$ cat src/rtl/trng_pkg.sv
// Shared types and defaults for the entropy health-test block.
// Holds the FSM state encoding, failure codes, word width and default cutoffs.
package trng_pkg;

    localparam int unsigned WORD_W    = 32;
    localparam int unsigned RCT_C_DEF = 32;
    localparam int unsigned APT_W_DEF = 1024;
    localparam int unsigned APT_C_DEF = 840;

    typedef enum logic [1:0] {
        IDLE    = 2'b00,
        STARTUP = 2'b01,
        RUN     = 2'b10,
        FAIL    = 2'b11
    } state_t;

    typedef enum logic [1:0] {
        FC_NONE = 2'b00,
        FC_RCT  = 2'b01,
        FC_APT  = 2'b10,
        FC_BOTH = 2'b11
    } fail_code_t;

endpackage

$ cat src/rtl/health_apt.sv
// Adaptive-proportion test: counts occurrences of each window's first bit and
// flags (combinationally, on the offending sample) when the count reaches APT_C.
module health_apt
    import trng_pkg::*;
#(
    parameter int unsigned APT_W = APT_W_DEF,
    parameter int unsigned APT_C = APT_C_DEF
) (
    input  logic clk,
    input  logic rst,
    input  logic clr,
    input  logic sample,
    input  logic valid,
    output logic fail
);

    localparam int unsigned WW = $clog2(APT_W + 1);
    localparam int unsigned CW = $clog2(APT_C + 1);

    logic [WW-1:0] win_cnt;
    logic [CW-1:0] hit_cnt;
    logic [CW-1:0] hit_nxt;
    logic          ref_bit;
    logic          new_win;
    logic          match;

    // A cleared counter and a completed window both mean the sample opens a new window.
    always_comb begin
        new_win = (win_cnt == '0) || (win_cnt == WW'(APT_W));
        match   = new_win || (sample == ref_bit);
        hit_nxt = hit_cnt;
        if (new_win)
            hit_nxt = CW'(1);
        else if (match && (hit_cnt != CW'(APT_C)))
            hit_nxt = hit_cnt + CW'(1);
        fail = valid && match && (hit_nxt == CW'(APT_C));
    end

    always_ff @(posedge clk) begin
        if (rst || clr) begin
            win_cnt <= '0;
            hit_cnt <= '0;
            ref_bit <= 1'b0;
        end else if (valid) begin
            win_cnt <= new_win ? WW'(1) : win_cnt + WW'(1);
            hit_cnt <= hit_nxt;
            if (new_win)
                ref_bit <= sample;
        end
    end

endmodule

$ cat src/rtl/entropy_health.sv
// Raw entropy health monitor (RCT + APT) with LSB-first 32-bit word packing.
// Define HEALTH_STATS_EN to add drop_cnt / fail_cnt statistics outputs.
module entropy_health
    import trng_pkg::*;
#(
    parameter int unsigned RCT_C = RCT_C_DEF,
    parameter int unsigned APT_W = APT_W_DEF,
    parameter int unsigned APT_C = APT_C_DEF
) (
    input  logic              clk,
    input  logic              rst,
    input  logic              en,
    input  logic              raw_bit,
    input  logic              raw_vld,
    output logic [WORD_W-1:0] word_out,
    output logic              word_vld,
    input  logic              word_rdy,
    output logic              fail,
    output logic [1:0]        fail_code,
    input  logic              clr_fail
`ifdef HEALTH_STATS_EN
    ,
    output logic [7:0]        drop_cnt,
    output logic [7:0]        fail_cnt
`endif
);

    localparam int unsigned RW = $clog2(RCT_C + 1);
    localparam int unsigned SW = $clog2(APT_W + 1);
    localparam int unsigned IW = $clog2(WORD_W);

    state_t            state, state_nxt;
    fail_code_t        fc_q;
    logic [RW-1:0]     run_cnt, run_nxt;
    logic              prev_bit;
    logic [SW-1:0]     su_cnt;
    logic [IW-1:0]     bit_idx;
    logic [WORD_W-1:0] shifter, word_nxt;

    logic tst_vld, rct_fail, apt_fail, any_fail;
    logic word_done, load, handshake;
    logic enter_fail, restart, ctr_clr;

    assign tst_vld   = raw_vld && en && ((state == STARTUP) || (state == RUN));
    assign handshake = word_vld && word_rdy;
    assign fail_code = fc_q;

    always_comb begin
        run_nxt = run_cnt;
        if ((run_cnt == '0) || (raw_bit != prev_bit))
            run_nxt = RW'(1);
        else if (run_cnt != RW'(RCT_C))
            run_nxt = run_cnt + RW'(1);
        rct_fail = tst_vld && (run_nxt == RW'(RCT_C));
        any_fail = rct_fail || apt_fail;
    end

    health_apt #(
        .APT_W (APT_W),
        .APT_C (APT_C)
    ) u_apt (
        .clk    (clk),
        .rst    (rst),
        .clr    (ctr_clr),
        .sample (raw_bit),
        .valid  (tst_vld),
        .fail   (apt_fail)
    );

    always_comb begin
        word_nxt          = shifter;
        word_nxt[bit_idx] = raw_bit;
        word_done         = tst_vld && (state == RUN) && (bit_idx == IW'(WORD_W - 1));
        load              = word_done && !any_fail && (!word_vld || word_rdy);
    end

    always_comb begin
        state_nxt = state;
        case (state)
            IDLE:    if (en) state_nxt = STARTUP;
            STARTUP: begin
                if (!en)
                    state_nxt = IDLE;
                else if (any_fail)
                    state_nxt = FAIL;
                else if (tst_vld && (su_cnt == SW'(APT_W - 1)))
                    state_nxt = RUN;
            end
            RUN: begin
                if (!en)
                    state_nxt = IDLE;
                else if (any_fail)
                    state_nxt = FAIL;
            end
            FAIL:    if (clr_fail) state_nxt = STARTUP;
            default: state_nxt = IDLE;
        endcase
        enter_fail = (state_nxt == FAIL) && (state != FAIL);
        restart    = (state == FAIL) && clr_fail;
        ctr_clr    = restart || (state_nxt == IDLE);
    end

    always_ff @(posedge clk) begin
        if (rst) begin
            state    <= IDLE;
            run_cnt  <= '0;
            prev_bit <= 1'b0;
            su_cnt   <= '0;
            bit_idx  <= '0;
            shifter  <= '0;
            word_out <= '0;
            word_vld <= 1'b0;
            fail     <= 1'b0;
            fc_q     <= FC_NONE;
        end else begin
            state <= state_nxt;

            if (ctr_clr) begin
                run_cnt  <= '0;
                prev_bit <= 1'b0;
                su_cnt   <= '0;
                bit_idx  <= '0;
                shifter  <= '0;
            end else if (enter_fail) begin
                bit_idx <= '0;
                shifter <= '0;
            end else if (tst_vld) begin
                run_cnt  <= run_nxt;
                prev_bit <= raw_bit;
                if (state == STARTUP) begin
                    su_cnt <= su_cnt + SW'(1);
                end else begin
                    bit_idx <= bit_idx + IW'(1);
                    shifter <= word_done ? '0 : word_nxt;
                end
            end

            // A failure squashes any held word so it can never be delivered.
            if (enter_fail) begin
                word_vld <= 1'b0;
            end else if (load) begin
                word_out <= word_nxt;
                word_vld <= 1'b1;
            end else if (handshake) begin
                word_vld <= 1'b0;
            end

            if (enter_fail) begin
                fail <= 1'b1;
                fc_q <= fail_code_t'({apt_fail, rct_fail});
            end else if (restart) begin
                fail <= 1'b0;
                fc_q <= FC_NONE;
            end
        end
    end

`ifdef HEALTH_STATS_EN
    logic drop;
    assign drop = word_done && !any_fail && !load;

    always_ff @(posedge clk) begin
        if (rst) begin
            drop_cnt <= '0;
            fail_cnt <= '0;
        end else begin
            if (drop && (drop_cnt != '1))
                drop_cnt <= drop_cnt + 8'd1;
            if (enter_fail && (fail_cnt != '1))
                fail_cnt <= fail_cnt + 8'd1;
        end
    end
`endif

endmodule

$ cat config.mk
export PLATFORM = ihp-sg13g2
export DESIGN_NAME = entropy_health
export DESIGN_NICKNAME = d
export VERILOG_FILES = /design/src/rtl/trng_pkg.sv /design/src/rtl/health_apt.sv /design/src/rtl/entropy_health.sv
export SDC_FILE = /design/constraint.sdc
export NUM_CORES = 1
export LEC_CHECK = 0
export ABC_AREA = 1
export BUFFER_PORTS_ARGS = -buffer_cell sg13g2_buf_2
export CAP_MARGIN = 20
export CORE_MARGIN = 35
export CORE_UTILIZATION = 55
export CTS_CLUSTER_DIAMETER = 50
export DETAILED_ROUTE_END_ITERATION = 7
export PLACE_DENSITY_LB_ADDON = 0.15
export SKIP_CTS_REPAIR_TIMING = 1
export SLEW_MARGIN = 20
export SYNTH_ARGS = -nofsm -noshare
export SYNTH_HDL_FRONTEND = slang
export SYNTH_SLANG_ARGS = --single-unit
$ cat constraint.sdc
create_clock -name clk -period 2.8 [get_ports clk]
set_input_delay 0.56 -clock clk [delete_from_list [all_inputs] [get_ports clk]]
set_output_delay 0.56 -clock clk [all_outputs]
set_load 0.05 [all_outputs]
$ cat ihp-sg13g2_excerpts/config.mk
# Excerpt of ihp-sg13g2/config.mk
# A value set with ?= is a default, which the design's own settings replace.
export DONT_USE_CELLS += \
sg13g2_lgcp_1 \
sg13g2_sighold \
sg13g2_slgcp_1 \
sg13g2_dfrbp_2
export CORE_MARGIN ?= 17.5
export PLACE_DENSITY ?= 0.65
export MIN_ROUTING_LAYER    ?= Metal2
export MAX_ROUTING_LAYER    ?= Metal5
$ cat ihp-sg13g2_excerpts/tech.lef
# Excerpt of ihp-sg13g2/lef/sg13g2_tech.lef
LAYER Metal2
  TYPE ROUTING ;
  DIRECTION VERTICAL ;
  PITCH 0.48 ;
  WIDTH 0.20 ;
END Metal2
LAYER Metal3
  TYPE ROUTING ;
  DIRECTION HORIZONTAL ;
  PITCH 0.42 ;
  WIDTH 0.20 ;
END Metal3
LAYER Metal4
  TYPE ROUTING ;
  DIRECTION VERTICAL ;
  PITCH 0.48 ;
  WIDTH 0.20 ;
END Metal4
LAYER Metal5
  TYPE ROUTING ;
  DIRECTION HORIZONTAL ;
  PITCH 0.42 ;
  WIDTH 0.20 ;
END Metal5
# Excerpt of ihp-sg13g2/lef/sg13g2_stdcell.lef
SITE CoreSite
  CLASS CORE ;
  SIZE 0.48 BY 3.78 ;
END CoreSite
$ cat ihp-sg13g2_excerpts/setRC.tcl
# Excerpt of ihp-sg13g2/setRC.tcl
# Resistance in kohm and capacitance in pF, per um of wire. Final timing uses extracted values instead.
set_layer_rc -layer Metal2 -resistance 2.53519E-03 -capacitance 1.69121E-04
set_layer_rc -layer Metal3 -resistance 1.54329E-03 -capacitance 1.82832E-04
set_layer_rc -layer Metal4 -resistance 6.31424E-04 -capacitance 1.66454E-04
set_layer_rc -layer Metal5 -resistance 6.84051E-04 -capacitance 8.57431E-05
set_wire_rc -signal -resistance 2.07259E-03 -capacitance 1.73072E-04
set_wire_rc -clock -resistance 2.48603E-03 -capacitance 1.44812E-04
$ cat ihp-sg13g2_excerpts/cells.lib
/* An excerpt, not the whole library; the values are those that the flow read. It holds, for a
   selection of cell families, the type with the most instances after synthesis of run 1. Some cells
   of the worst setup path after layout of run 1 are included. Some of that path's arcs have their
   delay table, in full. Everything else is left out. */
/* ihp-sg13g2/lib/sg13g2_stdcell_typ_1p20V_25C.lib */
library (sg13g2_stdcell_typ_1p20V_25C) {
  delay_model : table_lookup;
  capacitive_load_unit (1,pf);
  leakage_power_unit : "1pW";
  time_unit : "1ns";
  voltage_unit : "1V";
  nom_temperature : 25;
  nom_voltage : 1.2;
  operating_conditions (sg13g2_stdcell_typ_1p20V_25C) {
    process : 1;
    temperature : 25;
    voltage : 1.2;
  }
  lu_table_template (TIMING_DELAY_7x7ds1) {
    variable_1 : input_net_transition;
    variable_2 : total_output_net_capacitance;
  }
  cell (sg13g2_dfrbpq_1) {
    area : 48.9888;
    cell_leakage_power : 510.516;
    pin (Q) {
      direction : "output";
      function : "IQ";
      max_capacitance : 0.3;
      timing () {
        related_pin : "CLK";
        timing_sense : non_unate;
        timing_type : rising_edge;
        cell_fall (TIMING_DELAY_7x7ds1) {
          index_1 ("0.0186, 0.0966, 0.174, 0.3294, 0.6408, 1.263, 2.5074");
          index_2 ("0.001, 0.0234, 0.039, 0.0648, 0.108, 0.18, 0.3");
          values ( \
            "0.154285, 0.209118, 0.243731, 0.300859, 0.396453, 0.555453, 0.820278", \
            "0.191894, 0.246853, 0.281603, 0.338701, 0.434144, 0.593605, 0.857955", \
            "0.217177, 0.272107, 0.306819, 0.363899, 0.459339, 0.618299, 0.883161", \
            "0.253708, 0.308658, 0.343414, 0.400468, 0.495945, 0.654813, 0.919667", \
            "0.304544, 0.359502, 0.394272, 0.451322, 0.546755, 0.705678, 0.97054", \
            "0.373717, 0.428682, 0.463415, 0.520528, 0.615938, 0.774976, 1.03977", \
            "0.460282, 0.51517, 0.549932, 0.607023, 0.702482, 0.861511, 1.12629" \
          );
        }
      }
    }
    pin (CLK) {
      direction : "input";
      capacitance : 0.00276968;
    }
    pin (D) {
      direction : "input";
      capacitance : 0.00141962;
    }
    pin (RESET_B) {
      direction : "input";
      capacitance : 0.00508666;
    }
    ff (IQ,IQN) {
      clear : "RESET_B'";
      clocked_on : "CLK";
      next_state : "D";
    }
  }
  cell (sg13g2_inv_1) {
    area : 5.4432;
    cell_leakage_power : 63.0032;
    pin (Y) {
      direction : "output";
      function : "!(A)";
      max_capacitance : 0.3;
    }
    pin (A) {
      direction : "input";
      capacitance : 0.00286745;
    }
  }
  cell (sg13g2_nand2_1) {
    area : 7.2576;
    cell_leakage_power : 81.2456;
    pin (Y) {
      direction : "output";
      function : "!(A*B)";
      max_capacitance : 0.3;
    }
    pin (A) {
      direction : "input";
      capacitance : 0.00288593;
    }
    pin (B) {
      direction : "input";
      capacitance : 0.00297812;
    }
  }
  cell (sg13g2_nand2_2) {
    area : 10.8864;
    pin (Y) {
      direction : "output";
      function : "!(A*B)";
      max_capacitance : 0.6;
      timing () {
        related_pin : "A";
        timing_sense : negative_unate;
        timing_type : combinational;
        cell_rise (TIMING_DELAY_7x7ds1) {
          index_1 ("0.0186, 0.0966, 0.174, 0.3294, 0.6408, 1.263, 2.5074");
          index_2 ("0.001, 0.0468, 0.078, 0.1296, 0.216, 0.36, 0.6");
          values ( \
            "0.0204448, 0.0866931, 0.130066, 0.201709, 0.321519, 0.521535, 0.854174", \
            "0.0389719, 0.129352, 0.17423, 0.246253, 0.366263, 0.566894, 0.898911", \
            "0.0479238, 0.162963, 0.213153, 0.287989, 0.408361, 0.608127, 0.94122", \
            "0.0586559, 0.215349, 0.278572, 0.365618, 0.493871, 0.696396, 1.0294", \
            "0.0700427, 0.290943, 0.376267, 0.490198, 0.644725, 0.866484, 1.20814", \
            "0.0791267, 0.387389, 0.510154, 0.665455, 0.870482, 1.14542, 1.53377", \
            "0.0791996, 0.503868, 0.678895, 0.90381, 1.19155, 1.56492, 2.05927" \
          );
        }
      }
    }
    pin (A) {
      direction : "input";
      capacitance : 0.00559162;
    }
    pin (B) {
      direction : "input";
      capacitance : 0.00571313;
    }
  }
  cell (sg13g2_nor2b_1) {
    area : 9.072;
    cell_leakage_power : 130.258;
    pin (Y) {
      direction : "output";
      function : "!(A+!B_N)";
      max_capacitance : 0.3;
    }
    pin (A) {
      direction : "input";
      capacitance : 0.00292348;
    }
    pin (B_N) {
      direction : "input";
      capacitance : 0.00226593;
    }
  }
  cell (sg13g2_o21ai_1) {
    area : 9.072;
    cell_leakage_power : 126.64;
    pin (Y) {
      direction : "output";
      function : "!((A1+A2)*B1)";
      max_capacitance : 0.3;
    }
    pin (A1) {
      direction : "input";
      capacitance : 0.00337155;
    }
    pin (A2) {
      direction : "input";
      capacitance : 0.0033406;
    }
    pin (B1) {
      direction : "input";
      capacitance : 0.00320963;
    }
  }
}
# Word level (Yosys, flattened, before mapping)
# Index checks and enable logic that the tools add are counted.
# W data, S select, Z words.
# totals
output_inout_bits	36
elab_cells	98
input_bits	7
ff_bits	115
# op_classes
n_bitwise	2
n_lt_le_gt_ge	2
addsub	5
n_reduce_logical	39
muxes	23
n_eq_ne	14
# ops
cell	count
$bwmux W32	1
$mux W32	1
$add A11 B1 Y11 const B	2
$mux W10	2
$mux W2	9
$logic_and A1 B1 Y1	15
$mux W6	2
$eq A11 B10 Y1 const B	1
$eq A11 B11 Y1 const B	1
$logic_not A11 Y1	1
$mux W11	1
$add A10 B1 Y10 const B	1
$eq A10 B10 Y1 const B	1
$ne A10 B10 Y1 const B	1
$logic_or A1 B1 Y1	8
$pmux W2 S4	1
$reduce_and A2 Y1	4
$add A6 B1 Y6 const B	1
$eq A2 B2 Y1 const B	3
$eq A6 B6 Y1 const B	1
$logic_not A6 Y1	1
$lt A5 B6 Y1 const B	1
$ne A6 B6 Y1 const B	1
$add A5 B1 Y5 const B	1
other kinds (15)	24

# Longest topological paths before layout
# Gate-level depths: netlist of run 1.
# depth
ltp_word	16
depth_mapped	25
mapped_depth_nobuf	24

# Cells and area by module
# Synthesis of run 1 repeated with hierarchy kept, for this count alone.
# unflattened
hier_cells	797
hier_area_um2	11223.8
# modules_own_cells
module	area_per_inst_um2	seq_area_each_um2	n_inst	cells_each
entropy_health	9019.4	4556.0	1	635
health_apt	2204.5	1028.8	1	162

# Least setup slack after synthesis of run 1
# No wires, ideal clock.
# synth_path
path_kind	in2reg
startpoint	in raw_bit
endpoint	reg run_cnt[0]
slack_ps	391
setup_ps	118
required_time_ps	2682
t_arrival_ps	2291
n_path_buf	4
stages	18
cell_sequence	buf_1 > xor2_1 > nand2_2 > nand4_1 > nor3_2 > nand4_1 > xnor2_1 > nand2_1 > nor2_1 > nand2_2 > nand2_2 > o21ai_1 > nand3_1 > nand3_1 > buf_2 > buf_8 > buf_16 > nor2b_2
# synth_via
elab_chain_cells	15
elab_cells_between_ends	26
classes_between	5 x eq/ne; 8 x mux; 1 x bitwise; 12 x reduce/logical
# synth_rtl
item	line	text
start, declared	entropy_health.sv:13	input logic raw_bit,
$eq A1 B1 Y1	health_apt.sv:30	match = new_win || (sample == ref_bit);
$logic_or A1 B1 Y1	health_apt.sv:30	
$logic_and A1 B1 Y1	health_apt.sv:34	else if (match && (hit_cnt != CW'(APT_C)))
$mux W10	health_apt.sv:34	
$mux W10	health_apt.sv:32	if (new_win)
$eq A10 B10 Y1	health_apt.sv:36	fail = valid && match && (hit_nxt == CW'(APT_C));
$logic_and A1 B1 Y1	health_apt.sv:36	
$logic_or A1 B1 Y1	entropy_health.sv:55	any_fail = rct_fail || apt_fail;
$mux W2 (on tied branches)	entropy_health.sv:92, entropy_health.sv:84	
$mux W2 (on tied branches)	entropy_health.sv:90, entropy_health.sv:82	
$pmux W2 S4	entropy_health.sv:79	case (state)
$eq A2 B2 Y1	entropy_health.sv:98	enter_fail = (state_nxt == FAIL) && (state != FAIL);
$logic_and A1 B1 Y1	entropy_health.sv:98	
$not A1 Y1 (no source line)	-	
$reduce_and A2 Y1 (no source line)	-	
end signal, assigned	entropy_health.sv:128	run_cnt <= run_nxt;
end, declared	entropy_health.sv:34	logic [RW-1:0] run_cnt, run_nxt;
# Several ways; a longest one is shown, not always the timed one.
# A chain may end at the register's enable or synchronous reset.

# Worst setup path after layout of run 1
# layout_path
startpoint	reg u_apt.win_cnt[0]
endpoint	reg word_out[10]
# layout_via
elab_chain_cells	16
elab_cells_between_ends	23
classes_between	3 x eq/ne; 7 x mux; 1 x bitwise; 12 x reduce/logical
# layout_rtl
item	line	text
start, declared	health_apt.sv:20	logic [WW-1:0] win_cnt;
start signal, assigned	health_apt.sv:45	win_cnt <= new_win ? WW'(1) : win_cnt + WW'(1);
$eq A11 B11 Y1 / $logic_not A11 Y1 (equally long branches)	health_apt.sv:29	new_win = (win_cnt == '0) || (win_cnt == WW'(APT_W));
$logic_or A1 B1 Y1 (*)	health_apt.sv:29	
$logic_or A1 B1 Y1	health_apt.sv:30	
$logic_and A1 B1 Y1	health_apt.sv:34	
$mux W10	health_apt.sv:34	
$mux W10	health_apt.sv:32	
$eq A10 B10 Y1	health_apt.sv:36	
$logic_and A1 B1 Y1 (*)	health_apt.sv:36	
$logic_or A1 B1 Y1 (*)	entropy_health.sv:55	
$mux W2 (on tied branches)	entropy_health.sv:92, entropy_health.sv:84	
$mux W2 (on tied branches)	entropy_health.sv:90, entropy_health.sv:82	
$pmux W2 S4	entropy_health.sv:79	
$eq A2 B2 Y1	entropy_health.sv:98	
$logic_and A1 B1 Y1	entropy_health.sv:98	
$not A1 Y1 (no source line)	-	
$reduce_and A2 Y1 (no source line) (*)	-	
end signal, assigned	entropy_health.sv:142	word_out <= word_nxt;
end, declared	entropy_health.sv:15	output logic [WORD_W-1:0] word_out,
# Every way passes the cells marked *; elsewhere a longest branch is shown, timed or not.

# Use of the excerpt's cells after synthesis of run 1
# synth_cells_by_type
cell_type	count	area_um2
nand2_1	138	1001.5
dfrbpq_1	114	5584.7
o21ai_1	102	925.3
nor2b_1	76	689.5
inv_1	68	370.1
nand2_2	5	54.4
types not in the excerpt (23)	259	2545.6
total	762	11171.2

# Cell delays on the worst setup path of the routed design of run 1
# Extracted parasitics: loads include the wires, and delays are computed at the effective capacitance, not at the whole load.
# layout_path_start
path_kind	reg2reg
launch_clk_at_ns	0.3614
# layout_path_arcs
cell_type	pins	edges	input_wire_delay_ns	input_slew_ns	fanout	output_load_pF	cell_delay_ns
dfrbpq_1	CLK -> Q	rise -> fall	0.0000	0.0232	4	0.0206	0.2042
nor2_1	A -> Y	fall -> rise	0.0003	0.0708	1	0.0064	0.0905
nor2b_2	B_N -> Y	rise -> rise	0.0001	0.0736	1	0.0086	0.1278
nand2_2	A -> Y	rise -> fall	0.0001	0.0573	2	0.0113	0.0629
nand2_2	A -> Y	fall -> rise	0.0001	0.0500	5	0.0189	0.0575
nand4_1	A -> Y	rise -> fall	0.0001	0.0596	2	0.0089	0.1352
nor3_2	C -> Y	fall -> rise	0.0000	0.1389	2	0.0075	0.1090
nand4_1	A -> Y	rise -> fall	0.0001	0.0983	3	0.0174	0.2201
nor2_2	B -> Y	fall -> rise	0.0001	0.2216	2	0.0076	0.0986
nand2_1	A -> Y	rise -> fall	0.0000	0.0797	1	0.0049	0.0668
nand2_1	A -> Y	fall -> rise	0.0000	0.0490	1	0.0077	0.0525
nor2_2	B -> Y	rise -> fall	0.0001	0.0609	3	0.0147	0.0537
nand4_1	A -> Y	fall -> rise	0.0001	0.0431	2	0.0080	0.0566
nand2_1	A -> Y	rise -> fall	0.0001	0.0741	1	0.0054	0.0676
nor3_1	C -> Y	fall -> rise	0.0001	0.0507	7	0.0416	0.4268
buf_4	A -> X	rise -> rise	0.0004	0.5364	7	0.0283	0.2553
buf_2	A -> X	rise -> rise	0.0005	0.0640	7	0.0297	0.1220
o21ai_1	A2 -> Y	rise -> fall	0.0002	0.0704	1	0.0061	0.0779
a21oi_1	B1 -> Y	fall -> rise	0.0001	0.0629	1	0.0039	0.0778
# layout_path_end
t_arrival_ns	2.7269
required_time_ns	3.0326
slack_ns	0.3057

==> results by stage, run 1 <==
Pwr:
- The leakage dissipation is 422 nW.
- The ratio of total power to cell area is 332 nW/um^2.
- The power after layout is roughly 4.6 mW.
- VDD sags by at most about 5100 uV.

Clock tree:
- TritonCTS built the clock tree.
- The number of buffers created by CTS is just under 50.
- At the later pin of the worst-skew pair, clock insertion delay measures ~0.36 ns.
- The clock root buffer is sg13g2_buf_8.
- After clock tree synthesis, the clock-pin slew on the worst setup and hold paths is ~0.02 ns.
- The clock tree synthesis step divided the H-tree into 5 levels.
- The longest clock path from root to sink contains 3 buffers.
- The clock net sink count is approximately 110.

Worst setup path:
- In this design, the stage delay of the slowest critical-path cell is roughly 0.43 ns.
- The endpoint identified for the worst register-to-register timing path is word_out[10].
- Traced cell by cell, the critical path runs through nor2_1 -> nor2b_2 -> nand2_2 -> nand2_2 -> nand4_1 -> nor3_2 -> nand4_1 -> nor2_2 -> nand2_1 -> nand2_1 -> nor2_2 -> nand4_1 -> nand2_1 -> nor3_1 -> buf_4 -> buf_2 -> o21ai_1 -> a21oi_1.
- The slowest stage of the critical path belongs to the cell sg13g2_nor3_1.
- Data on the critical path is required at its endpoint by 3.03 ns.
- For flop-to-flop paths, the worst setup slack is 0.31 ns.
- The data arrival time of the critical path is ~2.7 ns.
- STA classifies the critical path startpoint as a flip-flop.
- STA classifies the critical path endpoint as a flip-flop.
- Of all nets on the critical path, the largest fanout is 7.
- The depth of the worst register-to-register path is 18.
- The worst register-to-register path begins at u_apt.win_cnt[0].
- The path type of the worst setup path is flip-flop to flip-flop.

STA:
- Across the routed clock network, the largest skew measured is about 0.0048 ns.
- The transition time at the pin with the least slew margin is 0.536 ns.
- In this run the tightest slew margin relative to its limit is 78.6%.
- The max-slew violation total from the final report is 0.
- After layout, the minimum clock period comes to ~2.5 ns.
- The max-fanout violation count came to 1.
- The post-route worst setup slack is roughly 0.3 ns.
- Setup violations remaining at the end of the flow were counted as 0.
- Setup total negative slack on the finished layout was measured at 0 ns.
- Setup repair after global routing left no endpoint under its margin.
- The achievable clock frequency is around 0.40 GHz.
- The hold violation count in the final report came to 0.
- Dividing the final minimum period by the clock period gives approximately nine tenths.
- The worst hold slack is about 0.30 ns.

Floorplan:
- From left edge to right edge, the die measures about 210 um.
- The die covers between 40,000 and 50,000 um^2.
- For this configuration, the core starts out at a cell density of 57.8%.
- The count of pins on the block boundary is 43.
- The floorplan step defined a core boundary enclosing 19,300 um^2.
- The tap cell instance count is 0.
- The die is approximately 210 um tall.
- Row generation in the floorplan step produced 36 rows.

Yosys:
- The biggest area contributor in the post-synthesis netlist is sg13g2_dfrbpq_1.
- Synthesis produced ~760 cells.
- The share of synthesized area occupied by flip-flops and latches is about half.
- The average instance in the mapped netlist occupies 14.7 um^2.
- The mapped netlist covers approximately 11,000 um^2.
- By area the synthesized netlist is led by sg13g2_dfrbpq_1, sg13g2_nand2_1, sg13g2_o21ai_1.
- The most frequently used flop master after synthesis is sg13g2_dfrbpq_1.
- The number of warnings issued by yosys is 1.
- The register bit total from synthesis is 114.
- The area share of the largest cell type after synthesis is 50.0%.
- In this run, distinct cell masters in the synthesized netlist total 29.

Place:
- Port buffering added 42 buffers.
- Summed over all nets, the half-perimeter wirelength after detailed placement is approximately 15,000 um.
- The weighted congestion reported at the end of routability-driven placement is 0.487.
- The worst setup slack after placement is -0.0375 ns.
- Counting tap cells, the placed design contains a total of approximately 940 instances.

Drt:
- For this block, the initial DRC count from the detailed router was roughly 270.
- The routed layout has roughly 5,400 vias.
- The first TritonRoute pass finished after 4 iterations.
- Dividing the detail-routed wire length by the instance count gives slightly above 20 um.
- The final wirelength is ~21,000 um.
- After detailed routing, the number of vias per cell comes to approximately 5.4.
- The total DRC errors in the routed layout is 0.
- The number of nets with antenna violations after routing is 0.

Global routing:
- The via count of the first global-routing pass is 5,345.
- The largest net degree at the start of global routing is 17.
- The wire length of the first global-routing pass is 32,700 um.
- The remaining global-route overflow is 0.
- The total track usage is between 6 and 7%.
- The number of antenna violations at the first check in global routing was 0.

Final layout:
- The net count of the finished layout is ~1,000.
- Relative to the synthesized area, the layout overhead comes to 25.2%.
- In the final layout, the share of cells above drive strength 1 is a little over an eighth.
- The antenna diode instance count is 0.
- The commonest non-fill, non-tap cell in the layout is sg13g2_nand2_1.
- The finished layout holds around 1,000 standard cells, fillers aside.
- In the layout the commonest cells are sg13g2_nand2_1, sg13g2_dfrbpq_1, sg13g2_tiehi, sg13g2_o21ai_1, sg13g2_inv_1.

Min path:
- Counting instances, the worst hold path has a depth of 2.
- In this run the most critical hold path is launched from fail_code[1].
- The end of the worst hold path is fail_code[1].
- The worst hold path belongs to the class flip-flop to flip-flop.

Run status:
- The flow ran to the end, but the final reports show violations.
- The final reports fail on fanout limit.

Job:
- Max-cap violations in this run came to 0.
-- flip-flops by register name, indices dropped and copies added, names as in the netlist, 2 cells and up --
signal and count:
word_out 32, bit_idx 5, u_apt.win_cnt 10, fail_code 2, run_cnt 6, u_apt.hit_cnt 10, state 2, su_cnt 11
shifter 32
-- routing by layer --
metal | vias to the layer above | wire length, um | track usage (%)
Metal3 | 128 | 8270 | 9.17
Metal4 | 0 | 686 | 0.0573
Metal5 | - | 0 | 0
Metal2 | 2389 | 11600 | 15.8
Metal1 | 2889 | - | -
-- stage by stage --
stage / area, um^2 / util, %
after floorplan: 12000 / -
after global placement: 12400 / 64.2
after detailed placement: 12400 / 64.2
after CTS: 14000 / 72.3
after global routing: 14000 / 72.3
final: 14000 / 72.3
-- Yosys cell counts (2+ instances only) --
master           instances
sg13g2_nor2_1           60
sg13g2_nor2b_2          14
sg13g2_nor4_1            2
sg13g2_nand3b_1          2
sg13g2_o21ai_1         102
sg13g2_nand3_1          18
sg13g2_nand4_1           5
sg13g2_xnor2_1          14
sg13g2_xor2_1            5
sg13g2_buf_1            25
sg13g2_nor2b_1          76
sg13g2_inv_1            68
sg13g2_nor2_2           10
sg13g2_nor3_1           20
sg13g2_nand2_2           5
sg13g2_buf_8             5
sg13g2_nand2_1         138
sg13g2_a21oi_1          58
sg13g2_mux2_1            3
sg13g2_dfrbpq_1        114
sg13g2_inv_2             3
sg13g2_buf_2             6
sg13g2_buf_4             3
-- power by group --
group	internal, mW	switching [mW]	total, mW
logic	0.0154	0.0551	0.0705
clock network	1.70	0.658	2.36
registers	2.21	0.00136	2.21
-- worst max path at each step --
stage,slack (ns),start,cells after the start,endpoint
final,0.31,u_apt.win_cnt[0],18,word_out[10]
after global routing,0.03,u_apt.win_cnt[0],18,word_out[2]
after CTS,0.27,u_apt.win_cnt[0],18,word_out[2]
after detailed placement,-0.04,raw_bit,17,word_out[2]
after global placement,0.09,raw_bit,17,word_out[9]
after floorplan,0.39,raw_bit,18,run_cnt[0]
-- critical path, delay by kind of cell (launching register included) --
family | cells | cell delay, ns
compound gates | 2 | 0.16
simple gates | 14 | 1.64
flops | 1 | 0.20
buf+inv | 2 | 0.38
-- cells by family after synthesis --
group           Yosys count  synth area share [%]
buf+inv                 111                  7.47
compound gates          162                  13.2
other cells               1                0.0650
flops                   114                  50.0
mux                       3                 0.487
simple gates            352                  26.3
xor+xnor                 19                  2.47
-- area by class of cell --
type,count,area [um^2]
fillers,903,5350
tie cells,114,827
inverters,71,392
clock inverters,14,76.2
repair buffers,102,856
flip-flops and latches,114,5580
clock buffers,49,1500
multi-input cells,536,4740
Note: power is estimated with default switching activity, not from simulation.
==> run 2: changes to the inputs <==
==> constraint.sdc (replaced) <==
create_clock -name clk -period 2.69 [get_ports clk]
set_input_delay 0.538 -clock clk [delete_from_list [all_inputs] [get_ports clk]]
set_output_delay 0.538 -clock clk [all_outputs]
set_load 0.05 [all_outputs]
==> results by stage, run 2 (synthesized netlist as in run 1, its figures left out) <==
Drt:
- The final routed wire length divided by cell count is 21.0 um (+2.1%).
- The sum of Metal4 wire segment lengths after detailed routing is 973 um (+42%).
- The total DRC errors in the routed layout is 0 (unchanged).
- The total via count after detailed routing was 5,496 (+1.7%).
- The number of nets with antenna violations after routing is 0 (unchanged).
- The Metal3 wirelength from detailed routing was 8350 um (+1.0%).
- The total iterations of the first detailed-routing run is 4 (unchanged).
- The initial DRC count came to 313 (+15%).
- The Metal2 wire length is 11,700 um (+0.60%).
- The final wirelength is 21,000 um (+2.1%).
- The average vias per placed instance is 5.50 (+1.7%).

Pwr:
- The worst IR drop on VDD was 5020 uV (-2.1%).
- The ratio of total power to cell area is 347 nW/um^2 (+4.4%).
- The power after layout is 4.84 mW (+4.2%).
- The leakage dissipation is 425 nW (+0.62%).

Floorplan:
- The die boundary width was 213 um (unchanged).
- The tap cell instance count was 0 (unchanged).
- The effective utilization at floorplan is 57.8% (unchanged).
- The core outline area came to 19,300 um^2 (unchanged).
- The total die area is 45,200 um^2 (unchanged).
- The count of pins on the block boundary is 43 (unchanged).
- The site row count is 36 (unchanged).
- The height of the chip is 213 um (unchanged).

STA:
- The headroom to the max-slew limit is 82.2% (+3.6 points).
- The setup clock skew after layout is 0.00933 ns (+0.00453 ns).
- The hold violation count in the final report is 0 (unchanged).
- The total negative slack is 0 ns (unchanged).
- The worst hold slack came to 0.294 ns (-0.00215 ns).
- The number of setup violations in the final report is 0 (unchanged).
- The max-fanout violation count is 1 (unchanged).
- The period utilization is 89.3% (+0.24 points).
- The achievable clock frequency was 0.416 GHz (+3.8%).
- The transition time at the pin with the least slew margin is 0.445 ns (-0.0909 ns).
- The final critical-path required period is 2.40 ns (-0.0916 ns).
- The max-slew violation total from the final report is 0 (unchanged).
- Setup repair after global routing left no endpoint under its margin.

Clock tree:
- The clock root buffer is sg13g2_buf_8.
- The number of buffers created by CTS is 49 (unchanged).
- The clock-pin transition on the worst setup and hold timing paths came to 0.02 ns (about the same).
- The maximum count of clock buffers along a single path is 3 (unchanged).
- The number of H-tree branching levels is 5 (unchanged).
- The clock latency of the later-clocked register in the worst-skew pair is 0.37 ns (about the same).
- The CTS tree is built.
- The clock net sink count was 114 (unchanged).

Global routing:
- The number of antenna violations at the first check in global routing came to 0 (unchanged).
- The remaining global-route overflow is 0 (unchanged).
- The wire length of the first global-routing pass is 33,800 um (+3.3%).
- The most congested layer reported by global routing is Metal2.
- The largest net degree at the start of global routing is 17 (unchanged).
- The total track usage came to 6.25% (+0.17 points).
- The routing usage on Metal3 is 9.14% (-0.030 points).
- The Metal4 track utilization from global routing is 0.306% (+0.25 points).
- The Metal2 capacity usage during global routing is 16.3% (+0.54 points).
- The via count of the first global-routing pass came to 5,462 (+2.2%).

Worst setup path:
- The data arrival time of the critical path is 2.64 ns (-0.09 ns).
- The path type of the worst setup path is flip-flop to flip-flop.
- The maximum fanout along the worst path is 8 (+1).
- The cell repeated most along the worst path is sg13g2_nand2_2.
- The largest incremental delay on the critical path was 0.24 ns (-0.19 ns).
- The critical path required time was 2.93 ns (-0.10 ns).
- The endpoint kind of the worst setup timing path is a flip-flop.
- The signal on the critical path passes through nor2_1 -> nor2b_2 -> nand2_2 -> nand2_2 -> nand4_1 -> nor3_2 -> nand4_1 -> nor2_2 -> nand2_1 -> nand2_1 -> nor2_2 -> nand2_2 -> nand2_2 -> o21ai_1 -> nand3_1 -> nand3_1 -> buf_1 -> buf_1 -> nor2b_1.
- The cell family contributing the most delay on the critical path is simple AND/OR/NAND/NOR gates.
- The sort of element at the start of the critical path is a flip-flop.
- The count of buffer and inverter cells on the critical path is 2 (unchanged).
- The slowest stage cell on the critical path is sg13g2_nand4_1.

Final layout:
- The number of inserted filler cells in the final layout came to 886 (-1.9%).
- The count of nets after finishing is 995 (unchanged).
- The layout cell share with drive strength beyond 1 was 13.1% (-0.30 points).
- The top cell types in the final layout, fill and taps aside, are sg13g2_nand2_1, sg13g2_dfrbpq_1, sg13g2_tiehi, sg13g2_o21ai_1, sg13g2_inv_1.
- In the final layout, the registers with the most flip-flops are shifter: 32 flops, word_out: 32 flops, su_cnt: 11 flops.
- From synthesis to final layout, the design area changed by 24.9%.
- Leaving out fill and tap cells, the most frequent cell in the layout is sg13g2_nand2_1.
- The antenna diode instance count is 0 (unchanged).
- The cell area after layout came to 14,000 um^2 (-0.19%).

Place:
- The post-placement cell area was 12,400 um^2 (-0.31%).
- The weighted congestion reported at the end of routability-driven placement came to 0.487 (+0.10%).
- The count of port buffers added during placement is 42 (unchanged).
- The detailed placement HPWL is 15,500 um (+1.3%).

Job:
- The number of violations of the max-capacitance limit is 0 (unchanged).

Min path:
- The worst hold-check path type is flip-flop to flip-flop.

Run status:
- The flow ran to the end, but the final reports show violations.
- The checks that failed: fanout limit.
run 2: per-layer routing:
layer,vias up,part of all wire [%]
Metal3,169,40
Metal2,2434,56
Metal4,0,4.6
Metal5,-,0
Metal1,2893,-
run 2: area by class of cell:
type                    instances  area (um^2)  area share, %
repair buffers                102          829           5.94
clock buffers                  49         1500           10.8
clock inverters                14         76.2          0.546
multi-input cells             536         4740           34.0
inverters                      71          392           2.81
tie cells                     114          827           5.93
flip-flops and latches        114         5580           40.0
run 2: final timing paths:
| check | start | end | slack [ns] | cells after the start |
|---|---|---|---|---|
| worst min-delay path | fail_code[0] | fail_code[0] | 0.29 | 2 |
| worst max-delay path | u_apt.win_cnt[0] | u_apt.win_cnt[6] | 0.29 | 19 |
| worst min register to register | fail_code[0] | fail_code[0] | 0.29 | 2 |
| worst max register to register | u_apt.win_cnt[0] | u_apt.win_cnt[6] | 0.29 | 19 |
run 2: worst reg2reg max path, stage delays in order (launching register included):
cell and delay (ns):
sg13g2_dfrbpq_1 0.21, sg13g2_nor2_1 0.07, sg13g2_nor2b_2 0.11, sg13g2_nand2_2 0.06, sg13g2_nand2_2 0.07, sg13g2_nand4_1 0.16, sg13g2_nor3_2 0.16, sg13g2_nand4_1 0.24
sg13g2_nor2_2 0.10, sg13g2_nand2_1 0.07, sg13g2_nand2_1 0.06, sg13g2_nor2_2 0.06, sg13g2_nand2_2 0.06, sg13g2_nand2_2 0.09, sg13g2_o21ai_1 0.14, sg13g2_nand3_1 0.13
sg13g2_nand3_1 0.06, sg13g2_buf_1 0.17, sg13g2_buf_1 0.20, sg13g2_nor2b_1 0.06
run 2: power by group:
group	internal (mW)	switching [mW]
combinational	0.0158	0.0581
clock	1.77	0.689
sequential	2.30	0.00147
run 2: through the flow:
stage          utilization [%]  cells  worst slack (ns)
4_1_cts                   72.1    999             0.261
3_5_place_dp              64.0    936           -0.0252
6_report                  72.2   1000             0.287
3_3_place_gp              63.9    935             0.149
2_1_floorplan                -    875             0.303
5_1_grt                   72.2   1000           0.00921
==> run 3: changes to the inputs <==
--- a/config.mk
+++ b/config.mk
@@ -13,8 +13,10 @@
 export CTS_CLUSTER_DIAMETER = 50
 export DETAILED_ROUTE_END_ITERATION = 7
 export PLACE_DENSITY_LB_ADDON = 0.15
+export RECOVER_POWER = 25
 export SKIP_CTS_REPAIR_TIMING = 1
 export SLEW_MARGIN = 20
 export SYNTH_ARGS = -nofsm -noshare
 export SYNTH_HDL_FRONTEND = slang
+export SYNTH_HIERARCHICAL = 1
 export SYNTH_SLANG_ARGS = --single-unit
==> results by stage, run 3 <==
Final layout:
- The count of nets after finishing came to 1,036 (+4.1%).
- The top cell types in the final layout, fill and taps aside, are sg13g2_nand2_1, sg13g2_dfrbpq_1, sg13g2_tiehi, sg13g2_nor2_1, sg13g2_inv_1.
- The area growth from synthesis to layout is 26.0%.
- The largest registers in the layout are shifter: 32 flops, word_out: 32 flops, su_cnt: 11 flops.
- The number of inserted filler cells in the final layout is 955 (+7.8%).
- The commonest non-fill, non-tap cell in the layout is sg13g2_nand2_1.
- The non-filler instance count after layout is 1,041 (+4.1%).
- The layout cell share with drive strength beyond 1 is 8.93% (-4.2 points).
- The antenna diode instance count was 0 (unchanged).

Floorplan:
- The site row count came to 37 (+2.8%).
- The core outline area is 19,900 um^2 (+3.1%).
- The total die area was 45,300 um^2 (+0.32%).
- The effective utilization at floorplan is 56.3% (-1.5 points).
- The height of the chip is 213 um (+0.16%).
- The count of pins on the block boundary is 43 (unchanged).
- The die boundary width was 213 um (+0.16%).
- The tap cell instance count came to 0 (unchanged).

Global routing:
- The routing usage on Metal3 is 9.63% (+0.49 points).
- The via count of the first global-routing pass is 5,671 (+3.8%).
- The wire length of the first global-routing pass came to 34,400 um (+1.8%).
- The Metal4 track utilization from global routing is 0.00956% (-0.30 points).
- The total track usage is 6.29% (+0.045 points).
- The largest net degree at the start of global routing is 17 (unchanged).
- The Metal2 capacity usage during global routing is 16.2% (-0.11 points).
- The most congested layer reported by global routing is Metal2.
- The number of antenna violations at the first check in global routing came to 0 (unchanged).
- The remaining global-route overflow is 0 (unchanged).

Place:
- The count of port buffers added during placement is 42 (unchanged).
- The worst setup slack after placement came to -0.0228 ns (+0.00242 ns).
- The detailed placement HPWL is 16,100 um (+3.3%).
- The placed cell count is 975 (+4.2%).
- The weighted congestion reported at the end of routability-driven placement came to 0.508 (+4.2%).

Drt:
- The final routed wire length divided by cell count is 20.8 um (-1.1%).
- The total iterations of the first detailed-routing run is 4 (unchanged).
- The initial DRC count is 272 (-13%).
- The average vias per placed instance is 5.46 (-0.58%).
- The total DRC errors in the routed layout is 0 (unchanged).
- The total via count after detailed routing was 5,688 (+3.5%).
- The number of nets with antenna violations after routing is 0 (unchanged).
- The final wirelength is 21,600 um (+3.0%).

STA:
- The headroom to the max-slew limit is 82.7% (+0.50 points).
- The transition time at the pin with the least slew margin is 0.433 ns (-0.0125 ns).
- The hold violation count in the final report was 0 (unchanged).
- The achievable clock frequency is 0.402 GHz (-3.4%).
- The max-slew violation total from the final report is 0 (unchanged).
- The max-fanout violation count came to 1 (unchanged).
- The number of setup violations in the final report is 0 (unchanged).
- The post-route worst setup slack is 0.203 ns (-0.0847 ns).
- The worst hold slack came to 0.285 ns (-0.00895 ns).
- The period utilization is 92.5% (+3.1 points).
- The final critical-path required period came to 2.49 ns (+0.0847 ns).
- The setup clock skew after layout is 0.0136 ns (+0.00430 ns).

Yosys:
- After synthesis, the most frequently instantiated cells are sg13g2_nand2_1, sg13g2_dfrbpq_1, sg13g2_nor2_1.
- Of all cell types, the one taking the most synthesized area is sg13g2_dfrbpq_1.
- The number of warnings issued by yosys is 4 (+3).
- The count of distinct cell types in the synthesized netlist is 28 (-3.4%).
- The register bit total from synthesis is 114 (unchanged).
- The area share of the largest cell type after synthesis is 49.8% (-0.23 points).
- The cell count after synthesis is 797 (+4.6%).
- The cell with the most instances after synthesis is sg13g2_nand2_1.
- The share of synthesized area occupied by flip-flops and latches is 49.8% (-0.23 points).
- The mean instance size in the synthesized netlist is 14.1 um^2 (-3.9%).
- The most frequently used flop master after synthesis is sg13g2_dfrbpq_1.
- The cell area after synthesis was 11,200 um^2 (+0.47%).
- Sorting the synthesized cells by area gives the leading types as sg13g2_dfrbpq_1, sg13g2_nand2_1, sg13g2_a21oi_1.

Worst setup path:
- The data arrival time of the critical path is 2.72 ns (+0.08 ns).
- The endpoint kind of the worst setup timing path is a flip-flop.
- The signal on the critical path passes through nor2_2 -> nand2_2 -> nor2b_2 -> nand2_2 -> nand2_2 -> nand4_1 -> nor3_2 -> nand3_1 -> buf_1 -> nor2b_2 -> nand2_2 -> nor2b_2 -> nand2_1 -> nor2_2 -> nor2_2 -> nand2_1 -> nand2_1 -> nand2_2 -> nand2_2 -> nand2_1 -> buf_8 -> buf_1 -> a21oi_1.
- The worst register-to-register path ends at shifter[18].
- The flop-to-flop setup slack is 0.20 ns (-0.08 ns).
- The critical path required time is 2.92 ns (about the same).
- Grouping stages by cell kind, the critical path spends the most delay in simple AND/OR/NAND/NOR gates.
- The worst register-to-register path begins at u_apt/win_cnt[4].
- The slowest stage of the critical path belongs to the cell sg13g2_dfrbpq_1.
- The critical path in this run is classified as flip-flop to flip-flop.
- The count of buffer and inverter cells on the critical path came to 3 (+1).
- Counting stages on the worst path, the most repeated cell is sg13g2_nand2_2.
- The maximum fanout along the worst path came to 8 (unchanged).
- STA classifies the critical path startpoint as a flip-flop.
- The depth of the worst register-to-register path came to 23 (+4).
- The largest incremental delay on the critical path was 0.19 ns (-0.05 ns).

Pwr:
- The power after layout is 4.84 mW (+0.10%).
- The leakage dissipation is 441 nW (+3.9%).
- The ratio of total power to cell area is 342 nW/um^2 (-1.2%).
- The worst IR drop on VDD is 9220 uV (+84%).

Min path:
- The worst hold path depth came to 2 (unchanged).
- The hold path startpoint is shifter[31].
- The worst hold-check path type is flip-flop to flip-flop.
- For hold timing, the worst endpoint is shifter[31].

Run status:
- The run finished, with violations left.
- The checks that failed: fanout limit.

Clock tree:
- The clock root buffer is sg13g2_buf_8.
- The clock net sink count was 114 (unchanged).
- The clock-pin transition on the worst setup and hold timing paths is 0.02 ns (about the same).
- The clock latency of the later-clocked register in the worst-skew pair is 0.37 ns (about the same).
- The CTS tree is built.
- The maximum count of clock buffers along a single path is 3 (unchanged).
- The number of buffers created by CTS is 49 (unchanged).
- The number of H-tree branching levels is 5 (unchanged).

Job:
- The number of violations of the max-capacitance limit was 0 (unchanged).
run 3: cell types whose count changed in the layout (fill, tap and decap cells not counted), moves of 13 or more:
cell,before,now
sg13g2_nor2_1,60,106
sg13g2_nand2_1,138,160
sg13g2_buf_1,53,88
sg13g2_inv_1,82,105
sg13g2_a21o_1,1,27
sg13g2_nor3_1,20,33
sg13g2_o21ai_1,102,48
sg13g2_a21oi_1,58,91
sg13g2_buf_2,49,13
sg13g2_nor2b_1,76,12
run 3: routing by layer:
| layer | vias up | wire length [um] |
|---|---|---|
| Metal5 | - | 0 |
| Metal4 | 0 | 629 |
| Metal1 | 3014 | - |
| Metal3 | 134 | 8990 |
| Metal2 | 2540 | 12000 |
run 3: worst reg2reg max path: cells and delay by family, from the launching register on:
kind | cells | stage delay [ns]
simple gates | 19 | 1.71
compound gates | 1 | 0.11
buf+inv | 3 | 0.34
flops | 1 | 0.19
run 3: how the worst max path moves through the flow:
stage               depth (start not counted)     endpoint        startpoint  slack (ns)
floorplan                                  27    su_cnt[9]                en        0.03
global placement                           22    su_cnt[7]           raw_bit        0.13
detailed placement                         21  shifter[17]           raw_bit       -0.02
CTS                                        24    su_cnt[2]  u_apt/win_cnt[4]        0.19
global route                               23    su_cnt[2]  u_apt/win_cnt[6]      -0.002
finish                                     23  shifter[18]  u_apt/win_cnt[4]        0.20
run 3: report_power, final:
part	internal [mW]	switching [mW]	total (mW)
Clock	1.77	0.685	2.46
Combinational	0.0184	0.0609	0.0794
Sequential	2.30	0.00266	2.31
Total	4.10	0.749	4.84
run 3: layout make-up:
type	count	area [um^2]	area share, %
Sequential cell	114	5580	39.5
Multi-Input combinational cell	550	4780	33.8
Clock buffer	49	1500	10.6
Timing Repair Buffer	105	851	6.02
Tie cell	114	827	5.85
Inverter	95	524	3.71
Clock inverter	14	76.2	0.539
run 3: logic make-up (layout without fill, tap and decap cells):
group / after synthesis / count (layout) / synth area share (%)
other: 2 / 114 / 0.129
buffers and inverters: 131 / 263 / 7.61
flip-flops: 114 / 114 / 49.8
AND/OR/NAND/NOR: 370 / 370 / 26.4
AO/OA/AOI/OAI: 169 / 169 / 14.6
XOR/XNOR: 11 / 11 / 1.42
run 3: through the flow:
stage / util, % / area (um^2) / setup TNS (ns)
floorplan: - / 12000 / 0
global placement: 63.2 / 12600 / 0
detailed placement: 63.2 / 12600 / -0.0784
CTS: 71.1 / 14200 / 0
global route: 70.9 / 14100 / -0.00213
finish: 70.9 / 14100 / 0
